This run uses the IHP SG13G2 PDK with a modified .lib file. The gates' delay, capacitance and power values were changed, so the results differ from those of the original IHP SG13G2. The other PDK files (.lef, .gds, wire RC) are unchanged.

===== src/rtl/pixel_arb_pkg.sv =====
// pixel_arb_pkg: shared owner states, requester ids and pixel bus widths for the VGA write path
package pixel_arb_pkg;
  typedef enum logic [1:0] {IDLE, OWN_A, OWN_B} owner_e;
  localparam logic REQ_A = 1'b0;
  localparam logic REQ_B = 1'b1;
  localparam int DEF_ADDR_W = 15;
  localparam int DEF_DATA_W = 3;
endpackage


===== src/rtl/pixel_wr_arbiter_sat_counter16.sv =====
// sat_counter16: 16-bit event counter that sticks at all-ones, with clear taking priority
module sat_counter16 (
  input  logic        clk,
  input  logic        reset_n,
  input  logic        clr,
  input  logic        inc,
  output logic [15:0] q
);
  logic [15:0] cnt_q, cnt_d;
  always_comb cnt_d = clr ? 16'd0 : (inc && cnt_q != 16'hFFFF) ? cnt_q + 16'd1 : cnt_q;
  always_ff @(posedge clk) begin
    if (!reset_n) cnt_q <= 16'd0;
    else cnt_q <= cnt_d;
  end
  assign q = cnt_q;
endmodule


===== src/rtl/pixel_wr_arbiter.sv =====
// pixel_wr_arbiter: round-robin, burst-bounded sharing of the pixel buffer write port between two writers
module pixel_wr_arbiter
  import pixel_arb_pkg::*;
#(
  parameter int ADDR_W    = DEF_ADDR_W,
  parameter int DATA_W    = DEF_DATA_W,
  parameter int MAX_BURST = 4
) (
  input  logic              clk,
  input  logic              reset_n,
  input  logic              a_req,
  input  logic [ADDR_W-1:0] a_addr,
  input  logic [DATA_W-1:0] a_data,
  output logic              a_ack,
  input  logic              b_req,
  input  logic [ADDR_W-1:0] b_addr,
  input  logic [DATA_W-1:0] b_data,
  output logic              b_ack,
  input  logic              cnt_clr,
  output logic              mem_we,
  output logic [ADDR_W-1:0] mem_addr,
  output logic [DATA_W-1:0] mem_data,
  output logic              busy,
  output logic [15:0]       conflict_cnt
);
  localparam logic [3:0] MB = 4'(MAX_BURST);
  owner_e state_q, state_d;
  logic last_q, last_d;
  logic [3:0] burst_q, burst_d;
  logic mem_we_q, mem_we_d, busy_q, busy_d;
  logic [ADDR_W-1:0] mem_addr_q, mem_addr_d;
  logic [DATA_W-1:0] mem_data_q, mem_data_d;
  logic win_a, win_b;
  // The owner keeps the port until its burst is spent while the other side waits.
  always_comb begin
    win_a = reset_n && a_req && (state_q == OWN_A ? (burst_q != MB || !b_req)
                               : state_q == OWN_B ? !(b_req && burst_q != MB)
                               : (!b_req || last_q == REQ_B));
    win_b = reset_n && b_req && (state_q == OWN_B ? (burst_q != MB || !a_req)
                               : state_q == OWN_A ? !(a_req && burst_q != MB)
                               : (!a_req || last_q == REQ_A));
    state_d = win_a ? OWN_A : win_b ? OWN_B : IDLE;
    last_d = win_a ? REQ_A : win_b ? REQ_B : last_q;
    burst_d = !(win_a || win_b) ? 4'd0
            : state_d == state_q ? (burst_q == MB ? MB : burst_q + 4'd1)
            : 4'd1;
    mem_we_d = win_a || win_b;
    mem_addr_d = win_a ? a_addr : win_b ? b_addr : mem_addr_q;
    mem_data_d = win_a ? a_data : win_b ? b_data : mem_data_q;
    busy_d = state_d != IDLE;
  end
  always_ff @(posedge clk) begin
    if (!reset_n) begin
      state_q <= IDLE;
      last_q <= REQ_B;
      burst_q <= 4'd0;
      mem_we_q <= 1'b0;
      mem_addr_q <= '0;
      mem_data_q <= '0;
      busy_q <= 1'b0;
    end else begin
      state_q <= state_d;
      last_q <= last_d;
      burst_q <= burst_d;
      mem_we_q <= mem_we_d;
      mem_addr_q <= mem_addr_d;
      mem_data_q <= mem_data_d;
      busy_q <= busy_d;
    end
  end
  sat_counter16 u_conflict (
    .clk    (clk),
    .reset_n(reset_n),
    .clr    (cnt_clr),
    .inc    (a_req && b_req),
    .q      (conflict_cnt)
  );
  assign a_ack = win_a;
  assign b_ack = win_b;
  assign mem_we = mem_we_q;
  assign mem_addr = mem_addr_q;
  assign mem_data = mem_data_q;
  assign busy = busy_q;
endmodule


===== config.mk =====
export PLATFORM = ihp-sg13g2
export DESIGN_NAME = pixel_wr_arbiter
export DESIGN_NICKNAME = d
export VERILOG_FILES = /design/src/rtl/pixel_arb_pkg.sv /design/src/rtl/pixel_wr_arbiter_sat_counter16.sv /design/src/rtl/pixel_wr_arbiter.sv
export SDC_FILE = /design/constraint.sdc
export NUM_CORES = 1
export LEC_CHECK = 0
export ABC_AREA = 0
export BUFFER_PORTS_ARGS = -buffer_cell sg13g2_buf_2
export CORE_ASPECT_RATIO = 0.6
export CORE_MARGIN = 20
export CORE_UTILIZATION = 54
export CTS_CLUSTER_DIAMETER = 60
export DETAILED_ROUTE_END_ITERATION = 12
export LIB_FILES = /design/modified/sg13g2_stdcell_typ_1p20V_25C.lib
export PLACE_DENSITY_LB_ADDON = 0.05
export RECOVER_POWER = 100
export SYNTH_ARGS = -nofsm -noshare
export SYNTH_HDL_FRONTEND = slang
export SYNTH_HIERARCHICAL = 1
export SYNTH_SLANG_ARGS = --single-unit

===== constraint.sdc =====
create_clock -name clk -period 3.67 [get_ports clk]
set_input_delay 0.367 -clock clk [delete_from_list [all_inputs] [get_ports clk]]
set_output_delay 0.367 -clock clk [all_outputs]
set_load 0.05 [all_outputs]

===== ihp-sg13g2_excerpts/config.mk =====
# Excerpt of ihp-sg13g2/config.mk
# A value set with ?= is a default, which the design's own settings replace.
export DONT_USE_CELLS += \
sg13g2_lgcp_1 \
sg13g2_sighold \
sg13g2_slgcp_1 \
sg13g2_dfrbp_2
export IO_PLACER_V ?= Metal2
export IO_PLACER_H ?= Metal3
export CORE_MARGIN ?= 17.5
export PLACE_DENSITY ?= 0.65
export MIN_ROUTING_LAYER    ?= Metal2
export MAX_ROUTING_LAYER    ?= Metal5

===== ihp-sg13g2_excerpts/tech.lef =====
# Excerpt of ihp-sg13g2/lef/sg13g2_tech.lef
LAYER Metal2
  TYPE ROUTING ;
  DIRECTION VERTICAL ;
  PITCH 0.48 ;
  WIDTH 0.20 ;
END Metal2
LAYER Metal3
  TYPE ROUTING ;
  DIRECTION HORIZONTAL ;
  PITCH 0.42 ;
  WIDTH 0.20 ;
END Metal3
LAYER Metal4
  TYPE ROUTING ;
  DIRECTION VERTICAL ;
  PITCH 0.48 ;
  WIDTH 0.20 ;
END Metal4
LAYER Metal5
  TYPE ROUTING ;
  DIRECTION HORIZONTAL ;
  PITCH 0.42 ;
  WIDTH 0.20 ;
END Metal5
# Excerpt of ihp-sg13g2/lef/sg13g2_stdcell.lef
SITE CoreSite
  CLASS CORE ;
  SIZE 0.48 BY 3.78 ;
END CoreSite

===== ihp-sg13g2_excerpts/setRC.tcl =====
# Excerpt of ihp-sg13g2/setRC.tcl
# kohm/um and pF/um, for estimates until the routed wires are extracted.
set_layer_rc -layer Metal2 -resistance 2.53519E-03 -capacitance 1.69121E-04
set_layer_rc -layer Metal3 -resistance 1.54329E-03 -capacitance 1.82832E-04
set_layer_rc -layer Metal4 -resistance 6.31424E-04 -capacitance 1.66454E-04
set_layer_rc -layer Metal5 -resistance 6.84051E-04 -capacitance 8.57431E-05
set_wire_rc -signal -resistance 2.07259E-03 -capacitance 1.73072E-04
set_wire_rc -clock -resistance 2.48603E-03 -capacitance 1.44812E-04

===== ihp-sg13g2_excerpts/modified/cells.lib =====
/* modified .lib: these are not the original PDK's values */
/* Excerpt of the modified library that the flow read. Cells: for some kinds of gate, the type with
   the most instances after synthesis of run 1. It also covers part of the worst setup path after
   synthesis of run 1. Some of that path's arcs have their delay table, with only the index points
   near the path's slews and loads. Of an arc's conditions, only those that set its delay on the
   path are kept. The other tables are samples, cut to their first index points. Everything else is
   left out. */
/* /design/modified/sg13g2_stdcell_typ_1p20V_25C.lib (modified) */
library (sg13g2_stdcell_typ_1p20V_25C) {
  delay_model : table_lookup;
  capacitive_load_unit (1,pf);
  leakage_power_unit : "1pW";
  time_unit : "1ns";
  voltage_unit : "1V";
  nom_voltage : 1.2;
  power_lut_template (POWER_7x7ds1) {
    variable_1 : input_transition_time;
    variable_2 : total_output_net_capacitance;
  }
  lu_table_template (TIMING_DELAY_7x7ds1) {
    variable_1 : input_net_transition;
    variable_2 : total_output_net_capacitance;
  }
  power_lut_template (passive_POWER_7x1ds1) {
    variable_1 : input_transition_time;
  }
  cell (sg13g2_a21oi_1) {
    area : 9.072;
    cell_leakage_power : 50.3699;
    pin (Y) {
      direction : "output";
      function : "!((A1*A2)+B1)";
      max_capacitance : 0.3;
      timing () {
        related_pin : "A1";
        timing_sense : negative_unate;
        timing_type : combinational;
        cell_rise (TIMING_DELAY_7x7ds1) {
          index_1 ("0.0186, 0.0966");
          index_2 ("0.001, 0.0234, 0.039");
          values ( \
            "0.096635, 0.368128, 0.553596", \
            "0.149654, 0.434994, 0.621335" \
          );
        }
      }
      internal_power () {
        related_pin : "B1";
        rise_power (POWER_7x7ds1) {
          index_1 ("0.0186, 0.0966");
          index_2 ("0.001, 0.0234, 0.039");
          values ( \
            "0.00178587, 0.00214219, 0.00210932", \
            "0.00173854, 0.00194401, 0.00198226" \
          );
        }
      }
    }
    pin (A1) {
      direction : "input";
      capacitance : 0.00328517;
    }
    pin (A2) {
      direction : "input";
      capacitance : 0.00332394;
    }
    pin (B1) {
      direction : "input";
      capacitance : 0.00313734;
    }
  }
  cell (sg13g2_and2_1) {
    area : 9.072;
    cell_leakage_power : 88.0704;
    pin (X) {
      direction : "output";
      function : "(A*B)";
      max_capacitance : 0.3;
      timing () {
        related_pin : "A";
        timing_sense : positive_unate;
        timing_type : combinational;
        cell_rise (TIMING_DELAY_7x7ds1) {
          index_1 ("0.0186, 0.0966, 0.174");
          index_2 ("0.001, 0.0234, 0.039");
          values ( \
            "0.0974573, 0.198571, 0.262814", \
            "0.144776, 0.24732, 0.311452", \
            "0.175828, 0.279587, 0.344051" \
          );
        }
      }
    }
    pin (A) {
      direction : "input";
      capacitance : 0.00355958;
    }
    pin (B) {
      direction : "input";
      capacitance : 0.00355057;
    }
  }
  cell (sg13g2_buf_1) {
    area : 7.2576;
    cell_leakage_power : 77.2219;
    pin (X) {
      direction : "output";
      function : "A";
      max_capacitance : 0.3;
      timing () {
        related_pin : "A";
        timing_sense : positive_unate;
        timing_type : combinational;
        cell_fall (TIMING_DELAY_7x7ds1) {
          index_1 ("0.0186, 0.0966, 0.174, 0.3294");
          index_2 ("0.0234, 0.039");
          values ( \
            "0.144574, 0.191317", \
            "0.190462, 0.237294", \
            "0.219042, 0.266019", \
            "0.260749, 0.3076" \
          );
        }
      }
    }
    pin (A) {
      direction : "input";
      capacitance : 0.00325928;
    }
  }
  cell (sg13g2_buf_8) {
    area : 23.5872;
    pin (X) {
      direction : "output";
      function : "A";
      max_capacitance : 2.4;
      timing () {
        related_pin : "A";
        timing_sense : positive_unate;
        timing_type : combinational;
        cell_rise (TIMING_DELAY_7x7ds1) {
          index_1 ("0.0186, 0.0966, 0.174");
          index_2 ("0.001, 0.1872");
          values ( \
            "0.0748663, 0.172473", \
            "0.125529, 0.224711", \
            "0.15849, 0.260303" \
          );
        }
      }
    }
    pin (A) {
      direction : "input";
      capacitance : 0.0123347;
    }
  }
  cell (sg13g2_dfrbpq_1) {
    area : 48.9888;
    cell_leakage_power : 199.101;
    pin (Q) {
      direction : "output";
      function : "IQ";
      max_capacitance : 0.3;
      timing () {
        related_pin : "CLK";
        timing_sense : non_unate;
        timing_type : rising_edge;
        cell_rise (TIMING_DELAY_7x7ds1) {
          index_1 ("0.0186, 0.0966");
          index_2 ("0.001, 0.0234");
          values ( \
            "0.322003, 0.456405", \
            "0.399399, 0.534986" \
          );
        }
      }
    }
    pin (CLK) {
      direction : "input";
      capacitance : 0.00293586;
      internal_power () {
        rise_power (passive_POWER_7x1ds1) {
          index_1 ("0.0186, 0.0966, 0.174");
          values ( \
            "0.0121515, 0.0117266, 0.0117556" \
          );
        }
      }
    }
    pin (D) {
      direction : "input";
      capacitance : 0.0015048;
    }
    pin (RESET_B) {
      direction : "input";
      capacitance : 0.00539186;
    }
    ff (IQ,IQN) {
      clear : "RESET_B'";
      clocked_on : "CLK";
      next_state : "D";
    }
  }
  cell (sg13g2_inv_1) {
    area : 5.4432;
    cell_leakage_power : 40.9521;
    pin (Y) {
      direction : "output";
      function : "!(A)";
      max_capacitance : 0.3;
      timing () {
        related_pin : "A";
        timing_sense : negative_unate;
        timing_type : combinational;
        cell_fall (TIMING_DELAY_7x7ds1) {
          index_1 ("0.0186, 0.0966");
          index_2 ("0.0234, 0.039");
          values ( \
            "0.145739, 0.215348", \
            "0.238057, 0.314074" \
          );
        }
      }
    }
    pin (A) {
      direction : "input";
      capacitance : 0.00275275;
    }
  }
  cell (sg13g2_mux2_1) {
    area : 18.144;
    cell_leakage_power : 140.413;
    pin (X) {
      direction : "output";
      function : "(!S*A0)+(S*A1)";
      max_capacitance : 0.3;
      timing () {
        related_pin : "S";
        timing_sense : positive_unate;
        timing_type : combinational;
        when : "(!A0 * A1)";
        cell_fall (TIMING_DELAY_7x7ds1) {
          index_1 ("0.174, 0.3294");
          index_2 ("0.001, 0.0234");
          values ( \
            "0.179971, 0.255509", \
            "0.217752, 0.297077" \
          );
        }
      }
    }
    pin (A0) {
      direction : "input";
      capacitance : 0.0040318;
    }
    pin (A1) {
      direction : "input";
      capacitance : 0.00418268;
    }
    pin (S) {
      direction : "input";
      capacitance : 0.00732295;
    }
  }
  cell (sg13g2_nand3_1) {
    area : 9.072;
    cell_leakage_power : 58.4138;
    pin (Y) {
      direction : "output";
      function : "!(A*B*C)";
      max_capacitance : 0.3;
      timing () {
        related_pin : "C";
        timing_sense : negative_unate;
        timing_type : combinational;
        cell_fall (TIMING_DELAY_7x7ds1) {
          index_1 ("0.0966, 0.174, 0.3294, 0.6408");
          index_2 ("0.001, 0.0234, 0.039, 0.0648");
          values ( \
            "0.150036, 0.405011, 0.574116, 0.852743", \
            "0.180799, 0.452831, 0.624164, 0.903411", \
            "0.223081, 0.534726, 0.715929, 1.00122", \
            "0.278249, 0.67037, 0.873196, 1.18037" \
          );
        }
      }
    }
    pin (A) {
      direction : "input";
      capacitance : 0.00411807;
    }
    pin (B) {
      direction : "input";
      capacitance : 0.00430357;
    }
    pin (C) {
      direction : "input";
      capacitance : 0.00426021;
    }
  }
  cell (sg13g2_nor2_1) {
    area : 7.2576;
    cell_leakage_power : 58.8757;
    pin (Y) {
      direction : "output";
      function : "!(A+B)";
      max_capacitance : 0.3;
      timing () {
        related_pin : "A";
        timing_sense : negative_unate;
        timing_type : combinational;
        cell_rise (TIMING_DELAY_7x7ds1) {
          index_1 ("0.0966, 0.174");
          index_2 ("0.001, 0.0234");
          values ( \
            "0.080701, 0.250969", \
            "0.0965156, 0.284371" \
          );
        }
      }
      internal_power () {
        related_pin : "B";
        rise_power (POWER_7x7ds1) {
          index_1 ("0.0186, 0.0966, 0.174");
          index_2 ("0.001, 0.0234, 0.039");
          values ( \
            "0.00208262, 0.00247215, 0.00247449", \
            "0.00200484, 0.002236, 0.00226911", \
            "0.00214851, 0.00221537, 0.00223312" \
          );
        }
      }
    }
    pin (A) {
      direction : "input";
      capacitance : 0.00395288;
    }
    pin (B) {
      direction : "input";
      capacitance : 0.00379478;
    }
  }
  cell (sg13g2_nor4_1) {
    area : 10.8864;
    pin (Y) {
      direction : "output";
      function : "!(A+B+C+D)";
      max_capacitance : 0.3;
      timing () {
        related_pin : "A";
        timing_sense : negative_unate;
        timing_type : combinational;
        cell_rise (TIMING_DELAY_7x7ds1) {
          index_1 ("0.3294, 0.6408");
          index_2 ("0.001, 0.0234");
          values ( \
            "0.222655, 0.568454", \
            "0.2569, 0.638669" \
          );
        }
      }
    }
    pin (A) {
      direction : "input";
      capacitance : 0.00388277;
    }
    pin (B) {
      direction : "input";
      capacitance : 0.0039039;
    }
    pin (C) {
      direction : "input";
      capacitance : 0.00386403;
    }
    pin (D) {
      direction : "input";
      capacitance : 0.00368237;
    }
  }
  cell (sg13g2_o21ai_1) {
    area : 9.072;
    cell_leakage_power : 75.984;
    pin (Y) {
      direction : "output";
      function : "!((A1+A2)*B1)";
      max_capacitance : 0.3;
      timing () {
        related_pin : "A1";
        timing_sense : negative_unate;
        timing_type : combinational;
        cell_rise (TIMING_DELAY_7x7ds1) {
          index_1 ("0.0186, 0.0966");
          index_2 ("0.001, 0.0234, 0.039");
          values ( \
            "0.0848887, 0.284006, 0.42035", \
            "0.121092, 0.325161, 0.461863" \
          );
        }
      }
    }
    pin (A1) {
      direction : "input";
      capacitance : 0.00333783;
    }
    pin (A2) {
      direction : "input";
      capacitance : 0.00330719;
    }
    pin (B1) {
      direction : "input";
      capacitance : 0.00317753;
    }
  }
  cell (sg13g2_or3_1) {
    area : 12.7008;
    cell_leakage_power : 41.4538;
    pin (X) {
      direction : "output";
      function : "(A+B+C)";
      max_capacitance : 0.3;
      timing () {
        related_pin : "A";
        timing_sense : positive_unate;
        timing_type : combinational;
        cell_rise (TIMING_DELAY_7x7ds1) {
          index_1 ("0.0186, 0.0966");
          index_2 ("0.001, 0.0234, 0.039");
          values ( \
            "0.0703665, 0.144095, 0.191739", \
            "0.114932, 0.18909, 0.23669" \
          );
        }
      }
    }
    pin (A) {
      direction : "input";
      capacitance : 0.00293148;
    }
    pin (B) {
      direction : "input";
      capacitance : 0.00285622;
    }
    pin (C) {
      direction : "input";
      capacitance : 0.00271548;
    }
  }
  cell (sg13g2_tiehi) {
    area : 7.2576;
    cell_leakage_power : 21.4845;
    pin (L_HI) {
      direction : "output";
      function : "1";
    }
  }
  cell (sg13g2_xnor2_1) {
    area : 14.5152;
    cell_leakage_power : 136.337;
    pin (Y) {
      direction : "output";
      function : "!(A^B)";
      max_capacitance : 0.3;
      timing () {
        related_pin : "A";
        timing_sense : non_unate;
        timing_type : combinational;
        cell_rise (TIMING_DELAY_7x7ds1) {
          index_1 ("0.0186, 0.0966, 0.174");
          index_2 ("0.001, 0.0234");
          values ( \
            "0.0919294, 0.315041", \
            "0.138475, 0.369405", \
            "0.16739, 0.41636" \
          );
        }
      }
    }
    pin (A) {
      direction : "input";
      capacitance : 0.0075332;
    }
    pin (B) {
      direction : "input";
      capacitance : 0.00681834;
    }
  }
}

The following results are with the modified .lib, not the original.
# The excerpt's cells in the synthesized netlist of run 1
[synth_cell_usage]
columns = ["lib_cell", "count", "area_um2"]
rows = [
  ["nor2_1", 49, 355.6],
  ["dfrbpq_1", 42, 2057.5],
  ["a21oi_1", 38, 344.7],
  ["inv_1", 25, 136.1],
  ["o21ai_1", 24, 217.7],
  ["mux2_1", 19, 344.7],
  ["nand3_1", 13, 117.9],
  ["buf_1", 12, 87.1],
  ["and2_1", 11, 99.8],
  ["nor4_1", 4, 43.5],
  ["buf_8", 3, 70.8],
  ["xnor2_1", 3, 43.5],
  ["or3_1", 3, 38.1],
  ["tiehi", 2, 14.5],
  ["other types (22)", 73, 899.9],
  ["all cells", 321, 4871.6],
]

# Cell delays on the worst setup path before layout of run 1
# OpenSTA, ideal clock, no wires.
[synth_path_start]
kind = "input port to flip-flop"
port_arrival_ns = 0.3670
[synth_path_arcs]
columns = ["lib_cell", "pins", "edge_in_out", "input_slew_ns", "fanout", "load_pF", "cell_delay_ns"]
rows = [
  ["buf_8", "A to X", "rise to rise", 0.0000, 9, 0.0352, 0.0806],
  ["inv_1", "A to Y", "rise to fall", 0.0403, 10, 0.0384, 0.2398],
  ["buf_1", "A to X", "fall to fall", 0.2472, 10, 0.0326, 0.2663],
  ["buf_1", "A to X", "fall to fall", 0.1468, 10, 0.0333, 0.2389],
  ["nor2_1", "A to Y", "fall to rise", 0.1481, 4, 0.0152, 0.2062],
  ["nand3_1", "C to Y", "rise to fall", 0.1922, 6, 0.0293, 0.5275],
  ["nor4_1", "A to Y", "fall to rise", 0.6290, 4, 0.0156, 0.5042],
  ["nand3_1", "C to Y", "rise to fall", 0.4619, 1, 0.0073, 0.3432],
  ["mux2_1", "S to X", "fall to fall", 0.3064, 1, 0.0015, 0.2140],
]
[synth_capture]
arrival_time_ns = 2.9876
t_required_ns = 3.4141
setup_slack_ns = 0.4265

The following results are with the modified .lib, not the original.
==> flow_summary.json, run 1 <==
{
  "status": "completed",
  "ys_warn_count": 4,
  "cts_buffers": 9,
  "worst_r2r_startpoint": "burst_q[2]",
  "required_ns": 3.30,
  "powerDensity_mw_per_mm2": 181,
  "skew_ns": 0.0140,
  "die_w_um": 163,
  "clk_path_buf_depth": 2,
  "maxSlewHeadroom": 0.648,
  "path_clk_slew_ns": 0.06,
  "crit_type": "flop to primary output",
  "wl_per_cell_um": 22.8,
  "min_to": "mem_data[2]",
  "tap-cell-count": 0,
  "final_area_mm2": 0.00594,
  "drive_above_1_share": 0.117,
  "dp_hpwl_mm": 8.61,
  "wl_metal2_mm": 5.34,
  "r2r_slack_ns": 0.55,
  "postCtsHoldBufs": 0,
  "cts_tree": "done",
  "synthTopCellsByArea": "dfrbpq_1, nor2_1, a21oi_1",
  "cp.arrival_ns": 2.87,
  "die_h_um": 114,
  "initial_utilization": 0.585,
  "ios": 79,
  "routed-wl-metal3_mm": 4.91,
  "dr_wl_metal4_um": 318,
  "antenna_found_initial": 0,
  "fin_util": 0.714,
  "hp-class": "input pin to flop",
  "synth_mux_area_frac": 0.0872,
  "area.growth.synth_to_final_pct": 22.0,
  "stdcell_count": 463,
  "rsz0062_at_grt": "no",
  "root_buffer": "buf_4",
  "rows": 18,
  "io_buffers": 78,
  "synth_ff_type": "dfrbpq_1",
  "core_region_area_mm2": 0.00833,
  "drv_slew": 0,
  "min_delay_path_depth": 3,
  "vias": 2615,
  "grt_pass1_wl_mm": 17.2,
  "antennaDiodeCount": 0,
  "drc": 0,
  "overflow": 0,
  "synth_common_cells": "nor2_1, dfrbpq_1, a21oi_1",
  "worstSetupStartpointType": "flop",
  "ys_types": 36,
  "dp.cells": 448,
  "synth-xor-area-share": 0.0119,
  "synth_top_area_frac": 0.422,
  "first_pass_iters": 4,
  "maxCapViolations": 0,
  "grt.total_usage": 0.0812,
  "drtIter0Drc": 142,
  "drtAntennaViolNets": 0,
  "leakage_nw": 76.2,
  "fp.dieArea_mm2": 0.0185,
  "yosys.area_share.simple": 0.217,
  "drv_fanout": 0,
  "hold_viol_final": 0,
  "dpl_cell_area_mm2": 0.00587,
  "crit_path_end_kind": "primary output",
  "synth_compound_area_frac": 0.188,
  "fin_nets": 500,
  "postCtsSetupRepairBufs": 0,
  "grt_pass1_vias": 2778,
  "period_share": 0.883,
  "place.gp.congestion": 0.550,
  "netlist_area_mm2": 0.00487,
  "ir_drop_uv": 3630,
  "fin_hold_ws_ns": 0.375,
  "setup_viol": 0,
  "rr_endpoint": "mem_addr[13]",
  "worst_pin_slew_ns": 0.883,
  "synth_cells": 321,
  "r2r_cells": 7,
  "synth_area_per_cell_um2": 15.2,
  "yosys_register_bits": 42,
  "clk_latency_ns": 0.35,
  "cts_resized": 0,
  "cts.sinks": 42,
  "tns_ns": 0,
  "drt-total-wl_mm": 10.6,
  "viasPerCell": 5.65,
  "synth_top_cell_by_area": "dfrbpq_1",
  "min_from": "b_data[2]",
  "ys_seq_area_frac": 0.422,
  "clock.fmax_mhz": 308,
  "fin_crit_ns": 3.24,
  "h-tree-depth": 3,
  "yosysMostFrequentCell": "nor2_1",
  "synth_comb_area_leader": "simple AND/OR/NAND/NOR gates",
  "grt_max_degree": 9,
  "critPathMaxFanout": 7
}
[through the flow]
stage	setup slack [ns]	total power, W
2_1_floorplan	0.426	0.000841
3_3_place_gp	0.690	0.000882
3_5_place_dp	0.593	0.000886
4_1_cts	0.602	0.00108
5_1_grt	0.217	0.00111
6_report	0.428	0.00108
[state kept, by name, summed over array words and instances (netlist names)]
signal,cells
mem_addr,15
last_q,1
u_conflict/q,16
mem_data,3
state_q,2
burst_q,4
busy,1
[worst max-delay path: stages, from the launching register on]
cell and delay [ns]:
dfrbpq_1 0.48, nand2b_1 0.39, or2_2 0.26, a221oi_1 0.31, buf_1 0.29, inv_1 0.18, a21oi_1 0.28, buf_1 0.35
[layout by cell type (no fill, tap or decap)]
master / instances
nand4_1: 3
nor2_1: 49
a22oi_1: 1
a221oi_1: 21
a21o_1: 2
or3_1: 3
nand2b_1: 6
or4_1: 2
mux2_1: 19
nor2b_1: 4
or2_1: 1
xnor2_1: 3
buf_2: 39
or2_2: 1
dfrbpq_1: 42
nor4_1: 5
o21ai_1: 24
buf_4: 9
and3_1: 3
nor3_1: 9
nand2_1: 7
nand2_2: 1
mux2_2: 4
a21oi_1: 39
xor2_1: 1
inv_1: 25
tiehi: 42
nand3_1: 13
and4_1: 1
and2_1: 11
buf_1: 73
[cell families (layout without fill, tap and decap cells)]
group / after synthesis / in the layout
simple gates: 119 / 119
compound gates: 87 / 87
buf+inv: 44 / 146
flops: 42 / 42
mux: 23 / 23
xor+xnor: 4 / 4
other cells: 2 / 42
[final cells by class]
cell class / instances / area [um2]
clock buffer: 15 / 174
multi-input combinational: 233 / 2430
inverter: 25 / 136
tie: 42 / 305
timing repair buffer: 106 / 840
sequential: 42 / 2060
fill: 435 / 2390
[per-layer routing]
| layer | global-route usage | up-vias | part of all wire |
|---|---|---|---|
| Metal1 | - | 1411 | - |
| Metal2 | 0.202 | 1131 | 0.51 |
| Metal3 | 0.132 | 71 | 0.46 |
| Metal4 | 0 | 2 | 0.030 |
| Metal5 | 0 | - | 0.00047 |
[power breakdown]
group | internal [W] | switching (W) | total, W
Clock | 0.0000884 | 0.000116 | 0.000205
Combinational | 0.0000536 | 0.000106 | 0.000160
Sequential | 0.000700 | 0.0000105 | 0.000711
Total | 0.000842 | 0.000233 | 0.00108
[worst max path at each step]
stage | start | endpoint | slack (ns) | cells after the start
2_1_floorplan | b_req | u_conflict/q[12] | 0.43 | 9
3_3_place_gp | burst_q[2] | mem_addr[3] | 0.69 | 7
3_5_place_dp | a_req | u_conflict/q[10] | 0.59 | 8
4_1_cts | burst_q[2] | a_ack | 0.60 | 7
5_1_grt | burst_q[2] | a_ack | 0.22 | 7
6_report | burst_q[2] | a_ack | 0.43 | 7
Power figures use the tool's default switching activity.
==> inputs of run 2 (changes only) <==
ABC_AREA = 1   (was 0)
CORE_UTILIZATION = 53   (was 54)
The following results are with the modified .lib, not the original.
==> flow_summary.json, run 2 <==
{
  "status": "completed",
  "synth_cells": 306,
  "synth_ff_type": "dfrbpq_1",
  "setup_viol": 0,
  "worstSetupStartpointType": "flop",
  "wl_per_cell_um": 21.3,
  "clk_path_buf_depth": 2,
  "ys_warn_count": 4,
  "clk_latency_ns": 0.35,
  "synth_area_per_cell_um2": 14.6,
  "maxSlewHeadroom": 0.790,
  "fin_crit_ns": 3.20,
  "maxCapViolations": 0,
  "vias": 2266,
  "drv_fanout": 0,
  "antennaDiodeCount": 0,
  "synth_top_cell_by_area": "dfrbpq_1",
  "area.growth.synth_to_final_pct": 22.7,
  "tns_ns": 0,
  "stdcell_count": 445,
  "leakage_nw": 79.2,
  "cp.arrival_ns": 3.30,
  "root_buffer": "buf_4",
  "ios": 79,
  "drv_slew": 0,
  "cts_tree": "done",
  "grt_pass1_vias": 2296,
  "largest_reg_flops": 16,
  "antenna_found_initial": 0,
  "netlist_area_mm2": 0.00447,
  "grt_max_degree": 9,
  "rsz0062_at_grt": "no",
  "drive_above_1_share": 0.157,
  "tap-cell-count": 0,
  "first_pass_iters": 4,
  "hold_viol_final": 0,
  "postCtsSetupRepairBufs": 0,
  "h-tree-depth": 3,
  "path_clk_slew_ns": 0.06,
  "required_ns": 3.77,
  "final_cell_mix": "nor2_1, buf_1, nor3_1",
  "critPathMaxFanout": 8,
  "initial_utilization": 0.557,
  "yosys_register_bits": 42,
  "fill_cells": 444,
  "fin_util": 0.683,
  "final_common_cell": "nor2_1",
  "overflow": 0,
  "period_share": 0.872,
  "ys_types": 24,
  "drc": 0,
  "die_w_um": 159,
  "synthTopCellsByArea": "dfrbpq_1, nor2_1, nor3_1",
  "die_h_um": 111,
  "grt.total_usage": 0.0753,
  "ys_seq_area_frac": 0.460,
  "worst_pin_slew_ns": 0.526,
  "drtAntennaViolNets": 0,
  "crit_type": "flop to flop",
  "powerDensity_mw_per_mm2": 194,
  "fp.dieArea_mm2": 0.0176,
  "ir_drop_uv": 1870,
  "fin_nets": 482,
  "drtIter0Drc": 83,
  "clock.fmax_mhz": 312,
  "rows": 18,
  "dp.cells": 430,
  "core_region_area_mm2": 0.00803,
  "dp_hpwl_mm": 7.84,
  "synth_common_cells": "nor2_1, dfrbpq_1, nor3_1",
  "skew_ns": 0.00339,
  "yosysMostFrequentCell": "nor2_1",
  "drt-total-wl_mm": 9.48,
  "crit_path_end_kind": "flop",
  "synth_top_area_frac": 0.460,
  "io_buffers": 78,
  "place.gp.congestion": 0.564,
  "hp-class": "input pin to flop",
  "postCtsHoldBufs": 0,
  "grt_pass1_wl_mm": 14.9,
  "cts.sinks": 42,
  "viasPerCell": 5.09,
  "cts_resized": 0,
  "cts_buffers": 9
}
## run 2: routing by layer
metal,share of wire,vias to the layer above,GRT usage,routed length (um)
Metal1,-,1239,-,-
Metal2,0.50,980,0.183,4740
Metal3,0.47,47,0.126,4450
Metal4,0.031,0,0,293
Metal5,0,-,0,0
## run 2: path summary, 6_finish.rpt
kind	startpoint	slack [ns]	end	cells after the start
worst min-delay path	reset_n	0.36	mem_data[0]	3
worst max register to register	u_conflict/q[0]	0.47	u_conflict/q[11]	11
worst max-delay path	u_conflict/q[0]	0.47	u_conflict/q[11]	11
worst min register to register	u_conflict/q[5]	0.65	u_conflict/q[5]	2
## run 2: final cells by class
class / count / area (um2) / share of cell area
sequential: 42 / 2060 / 0.375
inverter: 29 / 174 / 0.0317
multi-input combinational: 220 / 2000 / 0.364
clock buffer: 15 / 174 / 0.0317
tie: 42 / 305 / 0.0555
timing repair buffer: 97 / 778 / 0.142
## run 2: logic make-up (layout without fill, tap and decap cells)
| family | after synthesis | in the layout | share of synthesized area |
|---|---|---|---|
| other cells | 2 | 42 | 0.00325 |
| buf+inv | 42 | 141 | 0.0702 |
| flops | 42 | 42 | 0.460 |
| simple gates | 191 | 191 | 0.398 |
| xor+xnor | 8 | 8 | 0.0260 |
| compound gates | 21 | 21 | 0.0426 |
## run 2: per-stage QoR
step	hold slack, ns	total power, W	worst slack, ns	area, um2
final	0.364	0.00106	0.470	5490
after global routing	0.352	0.00110	0.230	5490
after CTS	0.345	0.00108	0.563	5640
after detailed placement	0.615	0.000884	0.608	5470
after global placement	0.601	0.000880	0.828	5470
after floorplan	0.599	0.000839	0.677	4760
## run 2: report_power, final
group | switching, W | internal, W
Clock | 0.000113 | 0.0000884
Combinational | 0.000100 | 0.0000456
Sequential | 0.0000112 | 0.000706
Total | 0.000224 | 0.000840
## run 2: worst max-delay path: stages, from the launching register on
cell and delay [ns]:
dfrbpq_1 0.49, nand2_1 0.30, or4_1 0.30, or4_1 0.24, nor4_2 0.24, nand2_2 0.22
nor4_2 0.31, buf_1 0.33, nor2b_2 0.22, nor2b_1 0.12, nor2_1 0.07, nor2b_1 0.08
